This run uses the IHP SG13G2 PDK with a modified .lib file. The gates' delay, capacitance and power values were changed, so the results differ from those of the original IHP SG13G2. The other PDK files (.lef, .gds, wire RC) are unchanged.

## src/rtl/dma_cfg_pkg.sv

```systemverilog
// rtl/dma_cfg_pkg.sv - shared beat layouts, register indices and FSM states for dma_cfg_sequencer
package dma_cfg_pkg;

  // Write-address beat, field order matches the DMA w_slave0_aw channel (44 bits)
  typedef struct packed {
    logic [7:0]  len;
    logic [31:0] addr;
    logic [3:0]  id;
  } aw_beat_t;

  // Write-data beat, field order matches the DMA w_slave0_w channel (73 bits)
  typedef struct packed {
    logic [7:0]  wstrb;
    logic        last;
    logic [63:0] data;
  } w_beat_t;

  // Write-response beat (6 bits)
  typedef struct packed {
    logic [1:0] resp;
    logic [3:0] id;
  } b_beat_t;

  // Job descriptor as presented by the producer (96 bits)
  typedef struct packed {
    logic [31:0] len;
    logic [31:0] dst;
    logic [31:0] src;
  } job_t;

  // DMA register map indices, programmed in ascending order
  localparam logic [1:0] REG_SRC   = 2'd0;
  localparam logic [1:0] REG_DST   = 2'd1;
  localparam logic [1:0] REG_LEN   = 2'd2;
  localparam logic [1:0] REG_START = 2'd3;

  typedef enum logic [2:0] {
    ST_IDLE      = 3'd0,
    ST_AW        = 3'd1,
    ST_W         = 3'd2,
    ST_B         = 3'd3,
    ST_WAIT_DONE = 3'd4,
    ST_STS       = 3'd5
  } seq_state_t;

  // Byte address of register idx given the register stride
  function automatic logic [31:0] reg_addr(input logic [1:0] idx, input logic [31:0] stride);
    return 32'(idx) * stride;
  endfunction

endpackage

```

## src/rtl/dma_cfg_sequencer.sv

```systemverilog
// rtl/dma_cfg_sequencer.sv - programs one DMA job over aw/w/b, waits for done, reports status; optional watchdog via DMA_CFG_SEQ_TIMEOUT_EN
module dma_cfg_sequencer
  import dma_cfg_pkg::*;
#(
  parameter logic [3:0]  AXI_ID      = 4'h0,
  parameter logic [31:0] REG_STRIDE  = 32'h80,
  parameter logic [63:0] START_VAL   = 64'h1,
  parameter logic [7:0]  WSTRB       = 8'hFF,
  parameter int unsigned TIMEOUT_CYC = 1024
) (
  input  logic        i_clk,
  input  logic        i_rst,
  input  logic [95:0] i_job_dat,
  input  logic        i_job_vld,
  output logic        o_job_rdy,
  output logic [43:0] o_aw_dat,
  output logic        o_aw_vld,
  input  logic        i_aw_rdy,
  output logic [72:0] o_w_dat,
  output logic        o_w_vld,
  input  logic        i_w_rdy,
  input  logic [5:0]  i_b_dat,
  input  logic        i_b_vld,
  output logic        o_b_rdy,
  input  logic        i_done_dat,
  input  logic        i_done_vld,
  output logic        o_done_rdy,
  output logic [1:0]  o_sts_dat,
  output logic        o_sts_vld,
  input  logic        i_sts_rdy,
  output logic        o_busy,
  output logic [15:0] o_job_cnt
);

  seq_state_t  r_state;
  seq_state_t  w_state_nxt;
  logic [1:0]  r_idx;
  logic [1:0]  w_idx_nxt;
  job_t        r_job;
  aw_beat_t    r_aw_dat;
  w_beat_t     r_w_dat;
  logic [1:0]  r_sts_dat;
  logic        r_bresp_err;
  logic [15:0] r_job_cnt;
  logic [63:0] w_wdata;
  logic        w_timeout_hit;
  b_beat_t     w_b;

  logic r_job_rdy, r_aw_vld, r_w_vld, r_b_rdy, r_done_rdy, r_sts_vld, r_busy;
  logic w_job_rdy_nxt, w_aw_vld_nxt, w_w_vld_nxt, w_b_rdy_nxt;
  logic w_done_rdy_nxt, w_sts_vld_nxt, w_busy_nxt;

  // done payload and response id carry nothing this block acts on
  logic w_unused;
  assign w_unused = ^{i_done_dat, w_b.id, TIMEOUT_CYC};

  assign w_b = b_beat_t'(i_b_dat);

`ifdef DMA_CFG_SEQ_TIMEOUT_EN
  localparam int unsigned WdW = $clog2(TIMEOUT_CYC + 1);
  logic [WdW-1:0] r_wd_cnt;

  // Watchdog: counts cycles spent in WAIT_DONE, held at zero elsewhere
  always_ff @(posedge i_clk or posedge i_rst) begin
    if (i_rst) begin
      r_wd_cnt <= '0;
    end else if (r_state != ST_WAIT_DONE) begin
      r_wd_cnt <= '0;
    end else begin
      r_wd_cnt <= r_wd_cnt + WdW'(1);
    end
  end

  // A done_vld in the expiry cycle wins, so the timeout only fires without it
  assign w_timeout_hit = (r_state == ST_WAIT_DONE) && !i_done_vld &&
                         (r_wd_cnt == WdW'(TIMEOUT_CYC - 1));
`else
  assign w_timeout_hit = 1'b0;
`endif

  // Next-state and register-index selection
  always_comb begin
    w_state_nxt = r_state;
    w_idx_nxt   = r_idx;
    case (r_state)
      ST_IDLE: begin
        if (i_job_vld && r_job_rdy) begin
          w_state_nxt = ST_AW;
          w_idx_nxt   = REG_SRC;
        end
      end
      ST_AW: begin
        if (r_aw_vld && i_aw_rdy) w_state_nxt = ST_W;
      end
      ST_W: begin
        if (r_w_vld && i_w_rdy) w_state_nxt = ST_B;
      end
      ST_B: begin
        if (i_b_vld && r_b_rdy) begin
          if (r_idx == REG_START) begin
            w_state_nxt = ST_WAIT_DONE;
          end else begin
            w_state_nxt = ST_AW;
            w_idx_nxt   = r_idx + 2'd1;
          end
        end
      end
      ST_WAIT_DONE: begin
        if ((i_done_vld && r_done_rdy) || w_timeout_hit) w_state_nxt = ST_STS;
      end
      ST_STS: begin
        if (r_sts_vld && i_sts_rdy) w_state_nxt = ST_IDLE;
      end
      default: w_state_nxt = ST_IDLE;
    endcase
  end

  // Handshake outputs decoded from the upcoming state so they register in step with it
  always_comb begin
    w_job_rdy_nxt  = (w_state_nxt == ST_IDLE);
    w_aw_vld_nxt   = (w_state_nxt == ST_AW);
    w_w_vld_nxt    = (w_state_nxt == ST_W);
    w_b_rdy_nxt    = (w_state_nxt == ST_B);
    w_done_rdy_nxt = (w_state_nxt == ST_WAIT_DONE);
    w_sts_vld_nxt  = (w_state_nxt == ST_STS);
    w_busy_nxt     = (w_state_nxt != ST_IDLE);
  end

  // Write data for the register being programmed; 32-bit fields zero-extend
  always_comb begin
    case (r_idx)
      REG_SRC: w_wdata = {32'h0, r_job.src};
      REG_DST: w_wdata = {32'h0, r_job.dst};
      REG_LEN: w_wdata = {32'h0, r_job.len};
      default: w_wdata = START_VAL;
    endcase
  end

  // State register and registered handshake outputs
  always_ff @(posedge i_clk or posedge i_rst) begin
    if (i_rst) begin
      r_state    <= ST_IDLE;
      r_job_rdy  <= 1'b1;
      r_aw_vld   <= 1'b0;
      r_w_vld    <= 1'b0;
      r_b_rdy    <= 1'b0;
      r_done_rdy <= 1'b0;
      r_sts_vld  <= 1'b0;
      r_busy     <= 1'b0;
    end else begin
      r_state    <= w_state_nxt;
      r_job_rdy  <= w_job_rdy_nxt;
      r_aw_vld   <= w_aw_vld_nxt;
      r_w_vld    <= w_w_vld_nxt;
      r_b_rdy    <= w_b_rdy_nxt;
      r_done_rdy <= w_done_rdy_nxt;
      r_sts_vld  <= w_sts_vld_nxt;
      r_busy     <= w_busy_nxt;
    end
  end

  // Datapath: job latch, beat payloads loaded on state entry, sticky flags and job counter
  always_ff @(posedge i_clk or posedge i_rst) begin
    if (i_rst) begin
      r_idx       <= 2'd0;
      r_job       <= '0;
      r_aw_dat    <= '0;
      r_w_dat     <= '0;
      r_sts_dat   <= 2'b00;
      r_bresp_err <= 1'b0;
      r_job_cnt   <= 16'h0;
    end else begin
      r_idx <= w_idx_nxt;
      if (r_state == ST_IDLE && w_state_nxt == ST_AW) begin
        r_job <= job_t'(i_job_dat);
      end
      if (r_state != ST_AW && w_state_nxt == ST_AW) begin
        r_aw_dat <= '{len: 8'd0, addr: reg_addr(w_idx_nxt, REG_STRIDE), id: AXI_ID};
      end
      if (r_state != ST_W && w_state_nxt == ST_W) begin
        r_w_dat <= '{wstrb: WSTRB, last: 1'b1, data: w_wdata};
      end
      if (r_state == ST_B && i_b_vld && r_b_rdy && w_b.resp != 2'b00) begin
        r_bresp_err <= 1'b1;
      end
      if (r_state != ST_STS && w_state_nxt == ST_STS) begin
        r_sts_dat <= {w_timeout_hit, r_bresp_err};
      end
      if (r_state == ST_STS && w_state_nxt == ST_IDLE) begin
        r_job_cnt   <= r_job_cnt + 16'd1;
        r_bresp_err <= 1'b0;
      end
    end
  end

  assign o_job_rdy  = r_job_rdy;
  assign o_aw_dat   = r_aw_dat;
  assign o_aw_vld   = r_aw_vld;
  assign o_w_dat    = r_w_dat;
  assign o_w_vld    = r_w_vld;
  assign o_b_rdy    = r_b_rdy;
  assign o_done_rdy = r_done_rdy;
  assign o_sts_dat  = r_sts_dat;
  assign o_sts_vld  = r_sts_vld;
  assign o_busy     = r_busy;
  assign o_job_cnt  = r_job_cnt;

endmodule
```

## config.mk

```make
export PLATFORM = ihp-sg13g2
export DESIGN_NAME = dma_cfg_sequencer
export DESIGN_NICKNAME = d
export VERILOG_FILES = /design/src/rtl/dma_cfg_pkg.sv /design/src/rtl/dma_cfg_sequencer.sv
export SDC_FILE = /design/constraint.sdc
export NUM_CORES = 1
export LEC_CHECK = 0
export BUFFER_PORTS_ARGS = -buffer_cell sg13g2_buf_2
export CAP_MARGIN = 20
export CORE_ASPECT_RATIO = 2
export CORE_UTILIZATION = 56
export CTS_CLUSTER_SIZE = 7
export DETAILED_ROUTE_END_ITERATION = 6
export LIB_FILES = /design/modified/sg13g2_stdcell_typ_1p20V_25C.lib
export PLACE_DENSITY = 0.88
export SETUP_SLACK_MARGIN = 0.1
export SLEW_MARGIN = 20
export SYNTH_ARGS = -nofsm -noshare
export SYNTH_HDL_FRONTEND = slang
export SYNTH_SLANG_ARGS = --single-unit
```

## constraint.sdc

```tcl
create_clock -name i_clk -period 4.7 [get_ports i_clk]
set_input_delay 0.235 -clock i_clk [delete_from_list [all_inputs] [get_ports i_clk]]
set_output_delay 0.235 -clock i_clk [all_outputs]
set_load 0.01 [all_outputs]
```

## ihp-sg13g2_excerpts/config.mk

```make
# Some lines of ihp-sg13g2/config.mk
# A value set with ?= is a default, which the design's own settings replace.
export DONT_USE_CELLS += \
sg13g2_lgcp_1 \
sg13g2_sighold \
sg13g2_slgcp_1 \
sg13g2_dfrbp_2
export MIN_ROUTING_LAYER    ?= Metal2
export MAX_ROUTING_LAYER    ?= Metal5
```

## ihp-sg13g2_excerpts/tech.lef

```lef
# Some lines of ihp-sg13g2/lef/sg13g2_tech.lef
LAYER Metal1
  TYPE ROUTING ;
  DIRECTION HORIZONTAL ;
  PITCH 0.42 ;
  WIDTH 0.16 ;
END Metal1
LAYER Metal2
  TYPE ROUTING ;
  DIRECTION VERTICAL ;
  PITCH 0.48 ;
  WIDTH 0.20 ;
END Metal2
LAYER Metal3
  TYPE ROUTING ;
  DIRECTION HORIZONTAL ;
  PITCH 0.42 ;
  WIDTH 0.20 ;
END Metal3
LAYER Metal4
  TYPE ROUTING ;
  DIRECTION VERTICAL ;
  PITCH 0.48 ;
  WIDTH 0.20 ;
END Metal4
LAYER Metal5
  TYPE ROUTING ;
  DIRECTION HORIZONTAL ;
  PITCH 0.42 ;
  WIDTH 0.20 ;
END Metal5
# Some lines of ihp-sg13g2/lef/sg13g2_stdcell.lef
SITE CoreSite
  CLASS CORE ;
  SIZE 0.48 BY 3.78 ;
END CoreSite
```

## ihp-sg13g2_excerpts/setRC.tcl

```tcl
# Some lines of ihp-sg13g2/setRC.tcl
# kohm/um and pF/um, for estimates until the routed wires are extracted.
set_layer_rc -layer Metal2 -resistance 2.53519E-03 -capacitance 1.69121E-04
set_layer_rc -layer Metal3 -resistance 1.54329E-03 -capacitance 1.82832E-04
set_layer_rc -layer Metal4 -resistance 6.31424E-04 -capacitance 1.66454E-04
set_layer_rc -layer Metal5 -resistance 6.84051E-04 -capacitance 8.57431E-05
set_wire_rc -signal -resistance 2.07259E-03 -capacitance 1.73072E-04
set_wire_rc -clock -resistance 2.48603E-03 -capacitance 1.44812E-04
```

## ihp-sg13g2_excerpts/modified/cells.lib

```liberty
/* modified .lib (not the original values) */
/* An excerpt, not the whole library; the values are the modified ones that the flow read. Cells:
   for some kinds of gate, the type with the most total area after synthesis (run 1). Some cells of
   the worst setup path after synthesis (run 1) are included. Delay tables are given for some arcs
   of that path, cut to the rows and columns near its slews and loads. Where several tables fit an
   arc's edges, the slowest sets its delay; tables that set no delay on this path are left out. The
   other tables are samples, cut to their first index points. Everything else is left out. */
/* /design/modified/sg13g2_stdcell_typ_1p20V_25C.lib (modified) */
library (sg13g2_stdcell_typ_1p20V_25C) {
  delay_model : table_lookup;
  capacitive_load_unit (1,pf);
  leakage_power_unit : "1pW";
  time_unit : "1ns";
  voltage_unit : "1V";
  nom_voltage : 1.2;
  power_lut_template (POWER_7x7ds1) {
    variable_1 : input_transition_time;
    variable_2 : total_output_net_capacitance;
  }
  lu_table_template (TIMING_DELAY_7x7ds1) {
    variable_1 : input_net_transition;
    variable_2 : total_output_net_capacitance;
  }
  power_lut_template (passive_POWER_7x1ds1) {
    variable_1 : input_transition_time;
  }
  cell (sg13g2_a21oi_2) {
    area : 14.5152;
    pin (Y) {
      direction : "output";
      function : "!((A1*A2)+B1)";
      timing () {
        related_pin : "B1";
        timing_sense : negative_unate;
        timing_type : combinational;
        when : "(A1 * !A2)";
        cell_rise (TIMING_DELAY_7x7ds1) {
          index_1 ("0.0186, 0.0966");
          index_2 ("0.001, 0.0468");
          values ( \
            "0.0546709, 0.240989", \
            "0.0898338, 0.28891" \
          );
        }
      }
    }
    pin (A1) {
      direction : "input";
      capacitance : 0.00523174;
      rise_capacitance : 0.0051823;
      fall_capacitance : 0.00528116;
    }
    pin (A2) {
      direction : "input";
      capacitance : 0.00547225;
      rise_capacitance : 0.00555422;
      fall_capacitance : 0.00539028;
    }
    pin (B1) {
      direction : "input";
      capacitance : 0.0050761;
      rise_capacitance : 0.00520348;
      fall_capacitance : 0.0049487;
    }
  }
  cell (sg13g2_a22oi_1) {
    area : 10.8486;
    cell_leakage_power : 176.359;
    pin (Y) {
      direction : "output";
      function : "!((A1*A2)+(B1*B2))";
    }
    pin (A1) {
      direction : "input";
      capacitance : 0.00279325;
      rise_capacitance : 0.00277251;
      fall_capacitance : 0.00281399;
    }
    pin (A2) {
      direction : "input";
      capacitance : 0.00278612;
      rise_capacitance : 0.00283235;
      fall_capacitance : 0.0027399;
    }
    pin (B1) {
      direction : "input";
      capacitance : 0.00273408;
      rise_capacitance : 0.00285754;
      fall_capacitance : 0.00261063;
    }
    pin (B2) {
      direction : "input";
      capacitance : 0.00271385;
      rise_capacitance : 0.00277091;
      fall_capacitance : 0.0026568;
    }
  }
  cell (sg13g2_and2_1) {
    area : 9.072;
    cell_leakage_power : 302.742;
    pin (X) {
      direction : "output";
      function : "(A*B)";
      timing () {
        related_pin : "B";
        timing_sense : positive_unate;
        timing_type : combinational;
        cell_rise (TIMING_DELAY_7x7ds1) {
          index_1 ("0.0966, 0.174, 0.3294");
          index_2 ("0.001, 0.0234, 0.039");
          values ( \
            "0.0753187, 0.126846, 0.159144", \
            "0.0909164, 0.143331, 0.175671", \
            "0.113415, 0.167697, 0.19998" \
          );
        }
      }
    }
    pin (A) {
      direction : "input";
      capacitance : 0.00236458;
      rise_capacitance : 0.00236626;
      fall_capacitance : 0.00236289;
    }
    pin (B) {
      direction : "input";
      capacitance : 0.00235859;
      rise_capacitance : 0.00240823;
      fall_capacitance : 0.00230895;
    }
  }
  cell (sg13g2_buf_1) {
    area : 7.2576;
    cell_leakage_power : 114.73;
    pin (X) {
      direction : "output";
      function : "A";
      timing () {
        related_pin : "A";
        timing_sense : positive_unate;
        timing_type : combinational;
        cell_fall (TIMING_DELAY_7x7ds1) {
          index_1 ("0.0186, 0.0966");
          index_2 ("0.001, 0.0234");
          values ( \
            "0.0411047, 0.084155", \
            "0.0666754, 0.110866" \
          );
        }
      }
      internal_power () {
        related_pin : "A";
        rise_power (POWER_7x7ds1) {
          index_1 ("0.0186, 0.0966");
          index_2 ("0.001, 0.0234");
          values ( \
            "0.00845734, 0.00906414", \
            "0.00805571, 0.00855308" \
          );
        }
      }
    }
    pin (A) {
      direction : "input";
      capacitance : 0.00167491;
      rise_capacitance : 0.00169662;
      fall_capacitance : 0.0016532;
    }
  }
  cell (sg13g2_dfrbpq_1) {
    area : 48.9888;
    cell_leakage_power : 821.931;
    pin (Q) {
      direction : "output";
      function : "IQ";
      timing () {
        related_pin : "CLK";
        timing_sense : non_unate;
        timing_type : rising_edge;
        cell_rise (TIMING_DELAY_7x7ds1) {
          index_1 ("0.0186, 0.0966");
          index_2 ("0.001, 0.0234");
          values ( \
            "0.192264, 0.272514", \
            "0.238476, 0.319433" \
          );
        }
      }
    }
    pin (CLK) {
      direction : "input";
      capacitance : 0.00274198;
      rise_capacitance : 0.00293966;
      fall_capacitance : 0.00251136;
      internal_power () {
        rise_power (passive_POWER_7x1ds1) {
          index_1 ("0.0186, 0.0966");
          values ( \
            "0.0141399, 0.0136454" \
          );
        }
      }
    }
    pin (D) {
      direction : "input";
      capacitance : 0.00140542;
      rise_capacitance : 0.00139543;
      fall_capacitance : 0.00141542;
    }
    pin (RESET_B) {
      direction : "input";
      capacitance : 0.00503579;
      rise_capacitance : 0.00504562;
      fall_capacitance : 0.0050276;
    }
    ff (IQ,IQN) {
      clear : "RESET_B'";
      clocked_on : "CLK";
      next_state : "D";
    }
  }
  cell (sg13g2_inv_1) {
    area : 5.4432;
    cell_leakage_power : 136.717;
    pin (Y) {
      direction : "output";
      function : "!(A)";
      timing () {
        related_pin : "A";
        timing_sense : negative_unate;
        timing_type : combinational;
        cell_rise (TIMING_DELAY_7x7ds1) {
          index_1 ("0.0186, 0.0966, 0.174");
          index_2 ("0.001, 0.0234");
          values ( \
            "0.0183026, 0.0755582", \
            "0.0354517, 0.113367", \
            "0.0440188, 0.143317" \
          );
        }
      }
    }
    pin (A) {
      direction : "input";
      capacitance : 0.00223661;
      rise_capacitance : 0.00227698;
      fall_capacitance : 0.00219625;
    }
  }
  cell (sg13g2_mux2_1) {
    area : 18.144;
    cell_leakage_power : 261.119;
    pin (X) {
      direction : "output";
      function : "(!S*A0)+(S*A1)";
      timing () {
        related_pin : "S";
        timing_sense : negative_unate;
        timing_type : combinational;
        when : "(A0 * !A1)";
        cell_fall (TIMING_DELAY_7x7ds1) {
          index_1 ("0.0186, 0.0966");
          index_2 ("0.001, 0.0234");
          values ( \
            "0.187119, 0.276323", \
            "0.232189, 0.321296" \
          );
        }
      }
      internal_power () {
        related_pin : "S";
        rise_power (POWER_7x7ds1) {
          index_1 ("0.0186, 0.0966");
          index_2 ("0.001, 0.0234, 0.039");
          values ( \
            "0.00998445, 0.0104031, 0.0104334", \
            "0.00988397, 0.0102814, 0.0103456" \
          );
        }
      }
    }
    pin (A0) {
      direction : "input";
      capacitance : 0.00241908;
      rise_capacitance : 0.00245602;
      fall_capacitance : 0.00238213;
    }
    pin (A1) {
      direction : "input";
      capacitance : 0.00250961;
      rise_capacitance : 0.0025464;
      fall_capacitance : 0.00247282;
    }
    pin (S) {
      direction : "input";
      capacitance : 0.00439377;
      rise_capacitance : 0.00443403;
      fall_capacitance : 0.00435351;
    }
  }
  cell (sg13g2_nand4_1) {
    area : 10.8864;
    cell_leakage_power : 193.216;
    pin (Y) {
      direction : "output";
      function : "!(A*B*C*D)";
      timing () {
        related_pin : "A";
        timing_sense : negative_unate;
        timing_type : combinational;
        cell_rise (TIMING_DELAY_7x7ds1) {
          index_1 ("0.0186, 0.0966, 0.174");
          index_2 ("0.001, 0.0234");
          values ( \
            "0.0198957, 0.0662493", \
            "0.0383435, 0.0978185", \
            "0.0475023, 0.122993" \
          );
        }
      }
    }
    pin (A) {
      direction : "input";
      capacitance : 0.00226811;
      rise_capacitance : 0.00229295;
      fall_capacitance : 0.00224327;
    }
    pin (B) {
      direction : "input";
      capacitance : 0.00237817;
      rise_capacitance : 0.00245451;
      fall_capacitance : 0.00230182;
    }
    pin (C) {
      direction : "input";
      capacitance : 0.00239297;
      rise_capacitance : 0.00247935;
      fall_capacitance : 0.00230658;
    }
    pin (D) {
      direction : "input";
      capacitance : 0.00236948;
      rise_capacitance : 0.0024658;
      fall_capacitance : 0.00227316;
    }
  }
  cell (sg13g2_nor2_1) {
    area : 7.2576;
    cell_leakage_power : 117.751;
    pin (Y) {
      direction : "output";
      function : "!(A+B)";
      timing () {
        related_pin : "A";
        timing_sense : negative_unate;
        timing_type : combinational;
        cell_rise (TIMING_DELAY_7x7ds1) {
          index_1 ("0.0186, 0.0966, 0.174");
          index_2 ("0.001, 0.0234");
          values ( \
            "0.0536933, 0.221334", \
            "0.0839816, 0.261171", \
            "0.100439, 0.295931" \
          );
        }
      }
    }
    pin (A) {
      direction : "input";
      capacitance : 0.00206766;
      rise_capacitance : 0.00204828;
      fall_capacitance : 0.00208704;
    }
    pin (B) {
      direction : "input";
      capacitance : 0.00198496;
      rise_capacitance : 0.00203508;
      fall_capacitance : 0.00193483;
    }
  }
  cell (sg13g2_o21ai_1) {
    area : 9.072;
    cell_leakage_power : 145.636;
    pin (Y) {
      direction : "output";
      function : "!((A1+A2)*B1)";
      timing () {
        related_pin : "A1";
        timing_sense : negative_unate;
        timing_type : combinational;
        cell_rise (TIMING_DELAY_7x7ds1) {
          index_1 ("0.0186, 0.0966, 0.174");
          index_2 ("0.001, 0.0234");
          values ( \
            "0.0768677, 0.257171", \
            "0.109651, 0.294437", \
            "0.130967, 0.32633" \
          );
        }
      }
    }
    pin (A1) {
      direction : "input";
      capacitance : 0.00310183;
      rise_capacitance : 0.00318705;
      fall_capacitance : 0.00301661;
    }
    pin (A2) {
      direction : "input";
      capacitance : 0.00307335;
      rise_capacitance : 0.00324534;
      fall_capacitance : 0.00290137;
    }
    pin (B1) {
      direction : "input";
      capacitance : 0.00295286;
      rise_capacitance : 0.00303565;
      fall_capacitance : 0.00287007;
    }
  }
  cell (sg13g2_or4_1) {
    area : 14.5152;
    cell_leakage_power : 132.797;
    pin (X) {
      direction : "output";
      function : "(A+B+C+D)";
      timing () {
        related_pin : "B";
        timing_sense : positive_unate;
        timing_type : combinational;
        cell_fall (TIMING_DELAY_7x7ds1) {
          index_1 ("0.0186, 0.0966, 0.174");
          index_2 ("0.001, 0.0234");
          values ( \
            "0.172259, 0.254845", \
            "0.197458, 0.280194", \
            "0.216274, 0.299589" \
          );
        }
      }
    }
    pin (A) {
      direction : "input";
      capacitance : 0.00212204;
      rise_capacitance : 0.00213284;
      fall_capacitance : 0.00211124;
    }
    pin (B) {
      direction : "input";
      capacitance : 0.00204766;
      rise_capacitance : 0.00207645;
      fall_capacitance : 0.00201889;
    }
    pin (C) {
      direction : "input";
      capacitance : 0.0020208;
      rise_capacitance : 0.0020626;
      fall_capacitance : 0.001979;
    }
    pin (D) {
      direction : "input";
      capacitance : 0.00195348;
      rise_capacitance : 0.00203899;
      fall_capacitance : 0.00186797;
    }
  }
  cell (sg13g2_tielo) {
    area : 7.2576;
    cell_leakage_power : 90.2429;
    pin (L_LO) {
      direction : "output";
      function : "0";
    }
  }
  cell (sg13g2_xnor2_1) {
    area : 14.5152;
    cell_leakage_power : 204.505;
    pin (Y) {
      direction : "output";
      function : "!(A^B)";
      timing () {
        related_pin : "A";
        timing_sense : non_unate;
        timing_type : combinational;
        cell_rise (TIMING_DELAY_7x7ds1) {
          index_1 ("0.0186, 0.0966, 0.174");
          index_2 ("0.001, 0.0234");
          values ( \
            "0.056028, 0.192007", \
            "0.0843959, 0.22514", \
            "0.102019, 0.253758" \
          );
        }
      }
    }
    pin (A) {
      direction : "input";
      capacitance : 0.00382282;
      rise_capacitance : 0.00384539;
      fall_capacitance : 0.00380025;
    }
    pin (B) {
      direction : "input";
      capacitance : 0.00346005;
      rise_capacitance : 0.00347453;
      fall_capacitance : 0.00344557;
    }
  }
}
```

The following results are with the modified .lib, not the original.
* Word-level counts from Yosys, hierarchy flattened
Index checks and enable logic that the tools add are counted.
** Cells by class
- Add/subtract/negate cells :: 2
- Eq/ne operators :: 16
- Multiplexer cells :: 15
- Reductions and logical operators :: 20
** Operators with widths (number)
- case mux 32 bit (3 select lines) :: 1
- two-way mux 3 bit :: 7
- case mux 3 bit (6 select lines) :: 1
- adder 16 x 1 -> 16 bit, second input constant :: 1
- logical AND 1 bit :: 14
- equality test 3 x 2 -> 1 bit, second input constant :: 4
- equality test 3 bit, second input constant :: 4
- equality test 3 x 1 -> 1 bit, second input constant :: 2
- logical NOT 3 bit :: 2
- two-way mux 2 bit :: 3
- equality test 2 bit, second input constant :: 2
- case mux 2 bit (2 select lines) :: 1
- nonzero test 2 bit :: 2
- != test 3 x 1 -> 1 bit, second input constant :: 1
- != test 3 x 2 -> 1 bit, second input constant :: 1
- != test 3 bit, second input constant :: 1
- nonzero test 3 bit :: 1
- adder 2 x 1 -> 2 bit, second input constant :: 1
- equality test 2 x 1 -> 1 bit, second input constant :: 1
- logical NOT 2 bit :: 1
- two-way mux 1 bit :: 2
** Storage, ports and cells
- Flip-flop bits (word level) :: 194
- Input bits :: 111
- Output and inout bits :: 142
- Word-level logic and storage cells :: 72

* Depth between registers and ports, before layout
Gate-level depths: netlist (run 1).
- Depth after elaboration :: 7
- Depth in mapped cells :: 8
- Mapped depth without buffers :: 5

* Worst setup path before layout (run 1)
OpenSTA, ideal clock, no wires.
- Path kind :: register -> register
- Start point :: register r_b_rdy, in the netlist o_b_rdy
- End point :: register r_aw_dat, in the netlist o_aw_dat[11]
- Setup time :: 155 ps
- Arrival time :: 1002 ps
- Required time :: 4545 ps
- Path slack :: 3543 ps
- Cell stages (with the launch flop) :: 7
- Buffers on the path :: 1
- Period minus slack after synthesis :: 1157 ps
- Cells stage by stage :: dfrbpq_1 and2_1 a221oi_1 buf_1 or4_1 a21oi_2 mux2_1
** Between the ends
- Longest elaborated chain between the ends :: 5
- Elaborated cells on any way between the ends :: 7
- Classes of those cells :: eq/ne: 1; mux: 4; reduce/logical: 2
** RTL lines
- start, declared :: line dma_cfg_sequencer.sv:49 : logic r_job_rdy, r_aw_vld, r_w_vld, r_b_rdy, r_done_rdy, r_sts_vld, r_busy;
- start signal, assigned :: line dma_cfg_sequencer.sv:155 : r_b_rdy <= w_b_rdy_nxt;
- logical AND 1 bit :: line dma_cfg_sequencer.sv:99 : if (i_b_vld && r_b_rdy) begin
- two-way mux 3 bit :: line dma_cfg_sequencer.sv:99
- case mux 3 bit (6 select lines) :: line dma_cfg_sequencer.sv:85 : case (r_state)
- net w_state_nxt[1] :: line dma_cfg_sequencer.sv:36 : seq_state_t w_state_nxt;
- equality test 3 x 1 -> 1 bit :: line dma_cfg_sequencer.sv:177 : if (r_state != ST_AW && w_state_nxt == ST_AW) begin
- logical AND 1 bit :: line dma_cfg_sequencer.sv:177
- end signal, assigned :: line dma_cfg_sequencer.sv:178 : r_aw_dat <= '{len: 8'd0, addr: reg_addr(w_idx_nxt, REG_STRIDE), id: AXI_ID};
- end, declared :: line dma_cfg_sequencer.sv:40 : aw_beat_t r_aw_dat;
The timed path passes the listed nets, and every way through them passes these cells.
A chain may end at the register's enable or synchronous reset.

* Final worst setup path (run 1)
- Start point :: register r_state[1]
- End point :: register r_job[23] (netlist bit)
** Between the ends
- Longest elaborated chain between the ends :: 4
- Elaborated cells on any way between the ends :: 15
- Classes of those cells :: eq/ne: 6; mux: 7; reduce/logical: 2
** RTL lines
- start, declared :: line dma_cfg_sequencer.sv:35 : seq_state_t r_state;
- start signal, assigned :: line dma_cfg_sequencer.sv:151 : r_state <= w_state_nxt;
- equality test 3 bit (tied with other cells) :: line dma_cfg_sequencer.sv:85
- case mux 3 bit (6 select lines) :: line dma_cfg_sequencer.sv:85
- equality test 3 x 1 -> 1 bit :: line dma_cfg_sequencer.sv:174 : if (r_state == ST_IDLE && w_state_nxt == ST_AW) begin
- logical AND 1 bit (*) :: line dma_cfg_sequencer.sv:174
- end signal, assigned :: line dma_cfg_sequencer.sv:175 : r_job <= job_t'(i_job_dat);
- end, declared :: line dma_cfg_sequencer.sv:39 : job_t r_job;
Every way passes the cells marked *; elsewhere a longest branch is shown, timed or not.

* Cells and area after synthesis (run 1), for the excerpt's cell types
** Instances and area
- dfrbpq_1 :: number 161, area 7887.2 um^2
- mux2_1 :: number 130, area 2358.7 um^2
- buf_1 :: number 109, area 791.1 um^2
- a22oi_1 :: number 32, area 347.2 um^2
- nor2_1 :: number 38, area 275.8 um^2
- xnor2_1 :: number 13, area 188.7 um^2
- and2_1 :: number 10, area 90.7 um^2
- nand4_1 :: number 8, area 87.1 um^2
- inv_1 :: number 9, area 49.0 um^2
- or4_1 :: number 2, area 29.0 um^2
- o21ai_1 :: number 3, area 27.2 um^2
- a21oi_2 :: number 1, area 14.5 um^2
- tielo :: number 1, area 7.3 um^2
- types not in the excerpt (17) :: number 89, area 950.7 um^2
- total :: number 606, area 13104.2 um^2

* Cell delays on the worst setup path before layout (run 1)
OpenSTA, ideal clock, no wires.
** Start of the path
- Path kind :: register -> register
- Launch clock arrival :: 0.0000 ns
** Arcs
- dfrbpq_1 :: pins CLK to Q, edge in and out rise to rise, input transition 0.0000 ns, output load 0.0173 pF, cell delay 0.2396 ns
- and2_1 :: pins B to X, edge in and out rise to rise, input transition 0.0982 ns, output load 0.0028 pF, cell delay 0.0796 ns
- a221oi_1 :: pins A2 to Y, edge in and out rise to fall, input transition 0.0202 ns, output load 0.0016 pF, cell delay 0.0800 ns
- buf_1 :: pins A to X, edge in and out fall to fall, input transition 0.0782 ns, output load 0.0112 pF, cell delay 0.0807 ns
- or4_1 :: pins B to X, edge in and out fall to fall, input transition 0.0355 ns, output load 0.0050 pF, cell delay 0.1923 ns
- a21oi_2 :: pins B1 to Y, edge in and out fall to rise, input transition 0.0463 ns, output load 0.0089 pF, cell delay 0.1000 ns
- mux2_1 :: pins S to X, edge in and out rise to fall, input transition 0.0905 ns, output load 0.0014 pF, cell delay 0.2303 ns
** End of the path
- Arrival time :: 1.0024 ns
- Required time :: 4.5452 ns
- Path slack :: 3.5428 ns

The following results are with the modified .lib, not the original.
==> results of run 1 <==
cell usage in the layout, fill, tap and decap left out, drive strengths merged:
cell / n
nor2b: 3
and2: 10
nor4: 5
nand4: 8
nand3: 7
o21ai: 3
nor2: 38
nand2b: 3
xor2: 3
and4: 2
a22oi: 32
mux2: 130
nand3b: 2
or2: 2
nor3: 5
nand2: 8
inv: 9
dfrbpq: 161
a221oi: 1
xnor2: 13
a21oi: 36
buf: 289
tielo: 75
or4: 2
per-layer routing:
layer   track usage  up-vias
Metal4      0.00413        4
Metal1            -     2571
Metal5            0        -
Metal3        0.152      162
Metal2        0.266     2518
final cells by class:
class	instances	area (um^2)
repair buffers	239	2050
fillers	869	6520
inverters	9	49.0
multi-input cells	313	4200
clock buffers	50	1520
flip-flops and latches	161	7890
tie cells	75	544
stage by stage:
step / std cells / instance area, um^2
3_5_place_dp: 797 / 14700
4_1_cts: 847 / 16200
2_1_floorplan: 680 / 13600
3_3_place_gp: 797 / 14700
6_report: 847 / 16200
5_1_grt: 847 / 16200
cells by family (layout without fill, tap and decap cells):
family,count (synthesis),after routing
flip-flops,161,161
AND/OR/NAND/NOR,95,95
buffers and inverters,131,298
other,1,75
XOR/XNOR,16,16
multiplexers,130,130
AO/OA/AOI/OAI,72,72
final timing paths:
kind                                    start           end  slack, ns  depth (start not counted)
worst max-delay path               r_state[1]     r_job[23]       2.62                          8
worst min-delay path            i_job_dat[64]     r_job[64]       0.16                          3
worst max register to register     r_state[1]     r_job[23]       2.62                          8
worst min register to register   o_job_cnt[0]  o_job_cnt[0]       0.33                          1
max in group asynchronous               i_rst    o_w_dat[6]       3.51                          7
min in group asynchronous               i_rst     r_job[64]       0.34                          2
report_power, final:
group | switching [mW] | internal, mW
logic | 0.503 | 0.758
registers | 0.202 | 3.41
clock network | 0.394 | 1.50
total | 1.10 | 5.66
state kept, by name, summed over array words and instances (netlist names), 2 cells and up:
name       count
r_job         96
o_w_dat       33
o_job_cnt     16
r_idx          2
r_state        3
o_aw_dat       2
worst register-to-register path, delay by kind of cell (launching register included):
kind	cells	stage delay, ns
simple gates	1	0.46
mux	1	0.27
buf+inv	6	0.94
flops	1	0.27
==> results.yml, run 1 <==
status:
  outcome: "complete, but fails checks"
  violations: "fanout limit"
grt:
  first_global_vias: 5541
  grt_usage: 0.103
  grt_start_max_net_pins: 17
  grt_overflow: 0
  antenna_found_initial: 0
  grt_pass1_wl_um: 41400
route:
  drtPass1Iterations: 4
  route.final.wire_length_um: 27800
  top_layer_used: "Metal5"
  drc_errors: 0
  detail_route.vias_per_cell: 6.20
  drt.antenna.violating_nets: 0
  route.metal3.wl_um: 11900
  drt_iter0_drc: 335
  vias: 5255
  wl_metal4_um: 972
  wl_per_cell_um: 32.9
  metal2Wirelength_um: 14900
finish:
  nNetsFinal: 959
  antennaDiodeCount: 0
  final_core_util: 0.714
  layout-drive-gt1-share: 0.270
  syn_to_final_growth_pct: 24.0
cts:
  cts_tree: "done"
  cts_sinks: 161
  root_buffer: "buf_8"
  h-tree-depth: 5
  clk_latency_ns: 0.25
  post_cts_resize_count: 0
  clk_pin_slew_worst_paths_ns: 0.02
  numCtsBuffers: 49
  postCtsSetupBuffers: 0
  clockBufferDepth: 3
  cts_hold_buf: 0
die:
  pin_count: 253
  design.die.area_um2: 36000
  die_w_um: 143
  design.core.area_um2: 22800
  rows: 56
  die_y_um: 251
  nWellTaps: 0
  initial_core_util: 0.576
worst_setup_path:
  crit_top_cell: "buf_1"
  path_cells: "nor4_2, buf_1, buf_1, buf_1, buf_1, buf_1, buf_1, mux2_1"
  path_class: "flip-flop to flip-flop"
  worstSetupEndpointType: "flip-flop"
  path_buf_inv: 6
  slowest_stage: "nor4_2"
  max_stage_delay_ns: 0.46
  cp-start-kind: "flip-flop"
  required_ns: 4.79
  arrival_ns: 2.16
  critPathMaxFanout: 8
  critical_path.top_delay_family: "buffers and inverters"
logic_synthesis:
  yosys-top-cells-count: "dfrbpq_1, mux2_1, buf_1"
  yosys.area.top_type: "dfrbpq_1"
  yosysMostFrequentCell: "dfrbpq_1"
  synth_comb_area_leader: "multiplexers"
  syn-cell-area_um2: 13100
  netlist_top_cells_area: "dfrbpq_1, mux2_1, buf_1"
  ys.flop_type: "dfrbpq_1"
  ys_seq_area_frac: 0.602
  synth.distinct_cells: 30
  ys_ff_latch: 161
  synthMuxAreaShare: 0.180
  synth-xor-area-share: 0.0177
  postSynthCellCount: 606
  synth_top_area_share: 0.602
  synth-compound-area-share: 0.0550
  synth-warning-count: 1
  yosys.area_share.simple: 0.0676
  avgSynthCellArea_um2: 21.6
timing:
  setup_viol: 0
  skew_ns: 0.00739
  drv_fanout: 1
  finalSetupTns_ns: 0
  final.period_utilization: 0.442
  final_hold_viol_count: 0
  hold-worst-slack_ns: 0.159
  worstMarginPinSlew_ns: 0.458
  maxSlewViolCount: 0
  grt_setup_unrepaired: "no"
  finalWorstSetupSlack_ns: 2.62
  max-slew-margin-rel: 0.817
  max_freq_ghz: 0.481
  fin_crit_ns: 2.08
power_and_ir_drop:
  p_leak_nw: 810
  powerDensity_nw_per_um2: 416
  irDropWorstVdd_mv: 4.51
  finalPower_mw: 6.76
job:
  maxCapViolCount: 0
placement:
  place_ws_ns: 2.65
  place.gp.congestion: 0.611
  post-dp-hpwl_um: 22200
  port_buffers: 172
hold_path:
  hp-class: "input pin to flip-flop"
Power figures use the tool's default switching activity.
==> run 2, diff against run 1 <==
--- a/config.mk
+++ b/config.mk
@@ -8,11 +8,11 @@
 export BUFFER_PORTS_ARGS = -buffer_cell sg13g2_buf_2
 export CAP_MARGIN = 20
 export CORE_ASPECT_RATIO = 2
-export CORE_UTILIZATION = 56
+export CORE_UTILIZATION = 52
 export CTS_CLUSTER_SIZE = 7
 export DETAILED_ROUTE_END_ITERATION = 6
 export LIB_FILES = /design/modified/sg13g2_stdcell_typ_1p20V_25C.lib
-export PLACE_DENSITY = 0.88
+export PLACE_DENSITY = 0.82
 export SETUP_SLACK_MARGIN = 0.1
 export SLEW_MARGIN = 20
 export SYNTH_ARGS = -nofsm -noshare
==> constraint.sdc (replaced) <==
create_clock -name i_clk -period 2.08 [get_ports i_clk]
set_input_delay 0.104 -clock i_clk [delete_from_list [all_inputs] [get_ports i_clk]]
set_output_delay 0.104 -clock i_clk [all_outputs]
set_load 0.01 [all_outputs]
The following results are with the modified .lib, not the original.
==> results.yml, run 2 (synthesized netlist as in run 1, its figures left out) <==
grt:
  first_global_vias: 5582
  grt_overflow: 0
  antenna_found_initial: 0
  grt_pass1_wl_um: 41100
  grt_start_max_net_pins: 17
  grt_usage: 0.0962
timing:
  fin_crit_ns: 1.63
  max_freq_ghz: 0.613
  finalSetupTns_ns: 0
  drv_fanout: 1
  final_hold_viol_count: 0
  grt_setup_unrepaired: "no"
  hold-worst-slack_ns: 0.0339
  finalWorstSetupSlack_ns: 0.449
  worstMarginPinSlew_ns: 0.465
  max-slew-margin-rel: 0.814
  setup_viol: 0
  skew_ns: 0.00424
  maxSlewViolCount: 0
  final.period_utilization: 0.784
hold_path:
  hp-class: "input pin to flip-flop"
route:
  wl_metal4_um: 544
  detail_route.vias_per_cell: 5.95
  route.final.wire_length_um: 27100
  wl_per_cell_um: 31.8
  route.metal3.wl_um: 12100
  drtPass1Iterations: 4
  drt_iter0_drc: 334
  drc_errors: 0
  vias: 5082
  metal2Wirelength_um: 14500
  drt.antenna.violating_nets: 0
finish:
  final_common_cell: "buf_2"
  final_core_util: 0.653
  layout-drive-gt1-share: 0.270
  fillers: 1123
  multi_input_area_um2: 4200
  nNetsFinal: 966
  largest_register_ffs: 96
  top_register: "r_job"
  syn_to_final_growth_pct: 24.4
  seqCellArea_um2: 7890
  final_area_um2: 16300
  antennaDiodeCount: 0
  stdcell_count: 854
  final_cell_mix: "buf_2, dfrbpq_1, mux2_1"
cts:
  clk_latency_ns: 0.25
  numCtsBuffers: 49
  h-tree-depth: 5
  root_buffer: "buf_8"
  post_cts_resize_count: 0
  clockBufferDepth: 3
  cts_sinks: 161
  postCtsSetupBuffers: 0
  cts_tree: "done"
  clk_pin_slew_worst_paths_ns: 0.02
  cts_hold_buf: 0
placement:
  dpl_cell_area_um2: 14800
  place_ws_ns: 0.430
  dp_cells: 804
  place.gp.congestion: 0.597
  post-dp-hpwl_um: 21600
  port_buffers: 172
worst_setup_path:
  cp-start-kind: "flip-flop"
  path_buf_inv: 4
  max_stage_delay_ns: 0.33
  critical_path.top_delay_family: "buffers and inverters"
  arrival_ns: 1.73
  required_ns: 2.18
  path_class: "flip-flop to flip-flop"
  crit_top_cell: "buf_1"
  critPathMaxFanout: 8
  slowest_stage: "nor4_2"
  path_cells: "nor4_2, buf_1, buf_1, buf_1, buf_1, mux2_1"
  worstSetupEndpointType: "flip-flop"
die:
  initial_core_util: 0.525
  die_w_um: 147
  design.die.area_um2: 38200
  nWellTaps: 0
  pin_count: 253
  die_y_um: 260
  design.core.area_um2: 24900
  rows: 59
power_and_ir_drop:
  p_leak_nw: 994
  finalPower_mw: 15.2
  irDropWorstVdd_mv: 19.9
  powerDensity_nw_per_um2: 934
job:
  maxCapViolCount: 0
status:
  outcome: "complete, but fails checks"
  violations: "fanout limit"
## run 2: cell count changes in the layout (fill, tap and decap cells not counted), sizes merged
cell	previous run	this run
buf	289	296
## run 2: tightest hold or removal path: cells and delay by family
| kind | cells | cell delay, ns |
|---|---|---|
| buffers and inverters | 1 | 0.04 |
| AO/OA/AOI/OAI | 1 | 0.05 |
| AND/OR/NAND/NOR | 1 | 0.03 |
## run 2: routing by layer
layer | share of wire | track usage
Metal5 | 0.000074 | 0
Metal4 | 0.020 | 0.000469
Metal3 | 0.45 | 0.147
Metal2 | 0.53 | 0.248
## run 2: area by class of cell
type | count | share of cell area
flip-flops and latches | 161 | 0.484
clock buffers | 50 | 0.0932
inverters | 9 | 0.00312
multi-input cells | 313 | 0.258
tie cells | 75 | 0.0334
repair buffers | 246 | 0.129
## run 2: worst paths after layout
kind / start / endpoint / slack [ns] / cells past startpoint
hold reg to reg: o_job_cnt[12] / o_job_cnt[12] / 0.34 / 1
hold / removal: i_job_dat[64] / r_job[64] / 0.03 / 3
max in group asynchronous: i_rst / o_w_dat[24] / 1.23 / 6
setup / recovery: r_state[1] / r_job[87] / 0.45 / 6
min in group asynchronous: i_rst / r_job[72] / 0.11 / 2
setup reg to reg: r_state[1] / r_job[87] / 0.45 / 6
## run 2: power by group
part	total [mW]	switching, mW	internal, mW
combinational	2.81	1.09	1.72
sequential	8.14	0.432	7.70
clock	4.28	0.894	3.38
==> run 3, diff against run 2 <==
==> constraint.sdc (replaced) <==
create_clock -name i_clk -period 1.65 [get_ports i_clk]
set_input_delay 0.0825 -clock i_clk [delete_from_list [all_inputs] [get_ports i_clk]]
set_output_delay 0.0825 -clock i_clk [all_outputs]
set_load 0.01 [all_outputs]
The following results are with the modified .lib, not the original.
==> results.yml, run 3 (synthesized netlist as in run 1, its figures left out) <==
worst_setup_path:
  required_ns: 1.74
  r2r_slack_ns: 0.20
  ff2ff_path_depth: 6
  arrival_ns: 1.54
  cp-startpoint: "o_job_rdy"
  cp-start-kind: "flip-flop"
  r2r_start: "o_job_rdy"
  rr_endpoint: "r_job[59]"
  critPathMaxFanout: 8
  path_class: "flip-flop to flip-flop"
  worstSetupEndpointType: "flip-flop"
status:
  outcome: "complete, but fails checks"
  violations: "fanout limit"
grt:
  grt_start_max_net_pins: 17
  grt_pass1_wl_um: 42800
  first_global_vias: 5603
  grt_usage: 0.0991
  grt_overflow: 0
  antenna_found_initial: 0
die:
  die_w_um: 147
  design.die.area_um2: 38200
  rows: 59
  initial_core_util: 0.525
  design.core.area_um2: 24900
  die_y_um: 260
  nWellTaps: 0
  pin_count: 253
cts:
  cts_tree: "done"
  numCtsBuffers: 49
  clk_latency_ns: 0.24
  clk_pin_slew_worst_paths_ns: 0.02
  postCtsSetupBuffers: 0
  clockBufferDepth: 3
  cts_sinks: 161
  root_buffer: "buf_8"
  h-tree-depth: 5
power_and_ir_drop:
  combPwrFrac: 0.187
  seq_power_share: 0.532
  swShare: 0.164
  power.switching_mw: 3.17
  p_leak_nw: 991
  p_clk_frac: 0.281
  p_int_mw: 16.2
  irDropWorstVdd_mv: 16.4
  powerDensity_nw_per_um2: 1180
placement:
  port_buffers: 172
  place.gp.congestion: 0.603
  post-dp-hpwl_um: 21900
timing:
  skew_ns: 0.00423
  grt_setup_unrepaired: "no"
  final_hold_viol_count: 0
  finalSetupTns_ns: 0
  maxSlewViolCount: 0
  fin_crit_ns: 1.45
  drv_fanout: 1
  max-slew-margin-rel: 0.859
  final.period_utilization: 0.882
  worstMarginPinSlew_ns: 0.354
  max_freq_ghz: 0.688
  setup_viol: 0
route:
  drc_errors: 0
  route.final.wire_length_um: 28100
  wl_per_cell_um: 32.8
  vias: 5150
  drt_iter0_drc: 346
  drt.antenna.violating_nets: 0
  drtPass1Iterations: 4
  detail_route.vias_per_cell: 6.01
hold_path:
  min-delay-start: "i_job_dat[79]"
  holdPathStages: 2
  hp-class: "input pin to flip-flop"
  holdPathEnd: "r_job[79]"
finish:
  multi_input_area_um2: 4200
  largest_register_ffs: 96
  final_common_cell: "buf_2"
  final_cell_mix: "buf_2, dfrbpq_1, mux2_1"
  layout-drive-gt1-share: 0.277
  top_register: "r_job"
  fillers: 1110
  nNetsFinal: 969
  syn_to_final_growth_pct: 24.7
  final_core_util: 0.655
  antennaDiodeCount: 0
  seqCellArea_um2: 7890
job:
  maxCapViolCount: 0
## run 3: cell type report
class | instances | share of cell area
sequential | 161 | 0.483
inverter | 9 | 0.00333
timing repair buffer | 249 | 0.131
multi-input combinational | 313 | 0.257
clock buffer | 50 | 0.0929
tie | 75 | 0.0333
## run 3: per-stage QoR
stage          setup WS (ns)  std cells  total power, mW  hold WS [ns]  instance area, um^2
2_1_floorplan          0.493        680             12.7         0.184                13600
3_3_place_gp           0.266        806             13.7         0.240                14800
3_5_place_dp           0.225        806             13.9         0.243                14800
4_1_cts                0.203        857             19.4        0.0393                16300
5_1_grt                0.101        857             20.0        0.0375                16300
6_report               0.196        857             19.3        0.0598                16300
## run 3: power by group through the flow
stage               clock network (mW)  logic, mW  registers [mW]
CTS                               5.45       3.61            10.3
finish                            5.44       3.61            10.3
floorplan                            0       2.49            10.2
global placement                     0       3.45            10.2
detailed placement                   0       3.55            10.3
global route                      5.64       3.90            10.4
## run 3: worst max-delay path by stage
stage               slack (ns)           end  depth (start not counted)
floorplan                 0.49  o_aw_dat[11]                          6
global placement          0.27     r_job[69]                          5
detailed placement        0.22      r_job[5]                          5
CTS                       0.20     r_job[76]                          5
global route              0.10     r_job[91]                          6
finish                    0.20     r_job[59]                          6
## run 3: what timing repair did
action / CTS / global route
endpoints found under the setup margin: 0 / 1
endpoints found under the hold margin: 1 / 0
gates resized for setup: 0 / 1
hold buffers: 1 / 0
## run 3: worst max-delay path, cell delays in order, from the launching register on
cell	delay (ns)
dfrbpq_1	0.22
nand2b_1	0.08
nor4_2	0.26
buf_2	0.15
buf_2	0.12
buf_1	0.18
mux2_1	0.28
## run 3: metal layers
metal	GRT usage	up-vias	wire, um
Metal2	0.260	2450	15200
Metal4	0	2	619
Metal3	0.148	110	12300
Metal5	0	-	6
Metal1	-	2588	-
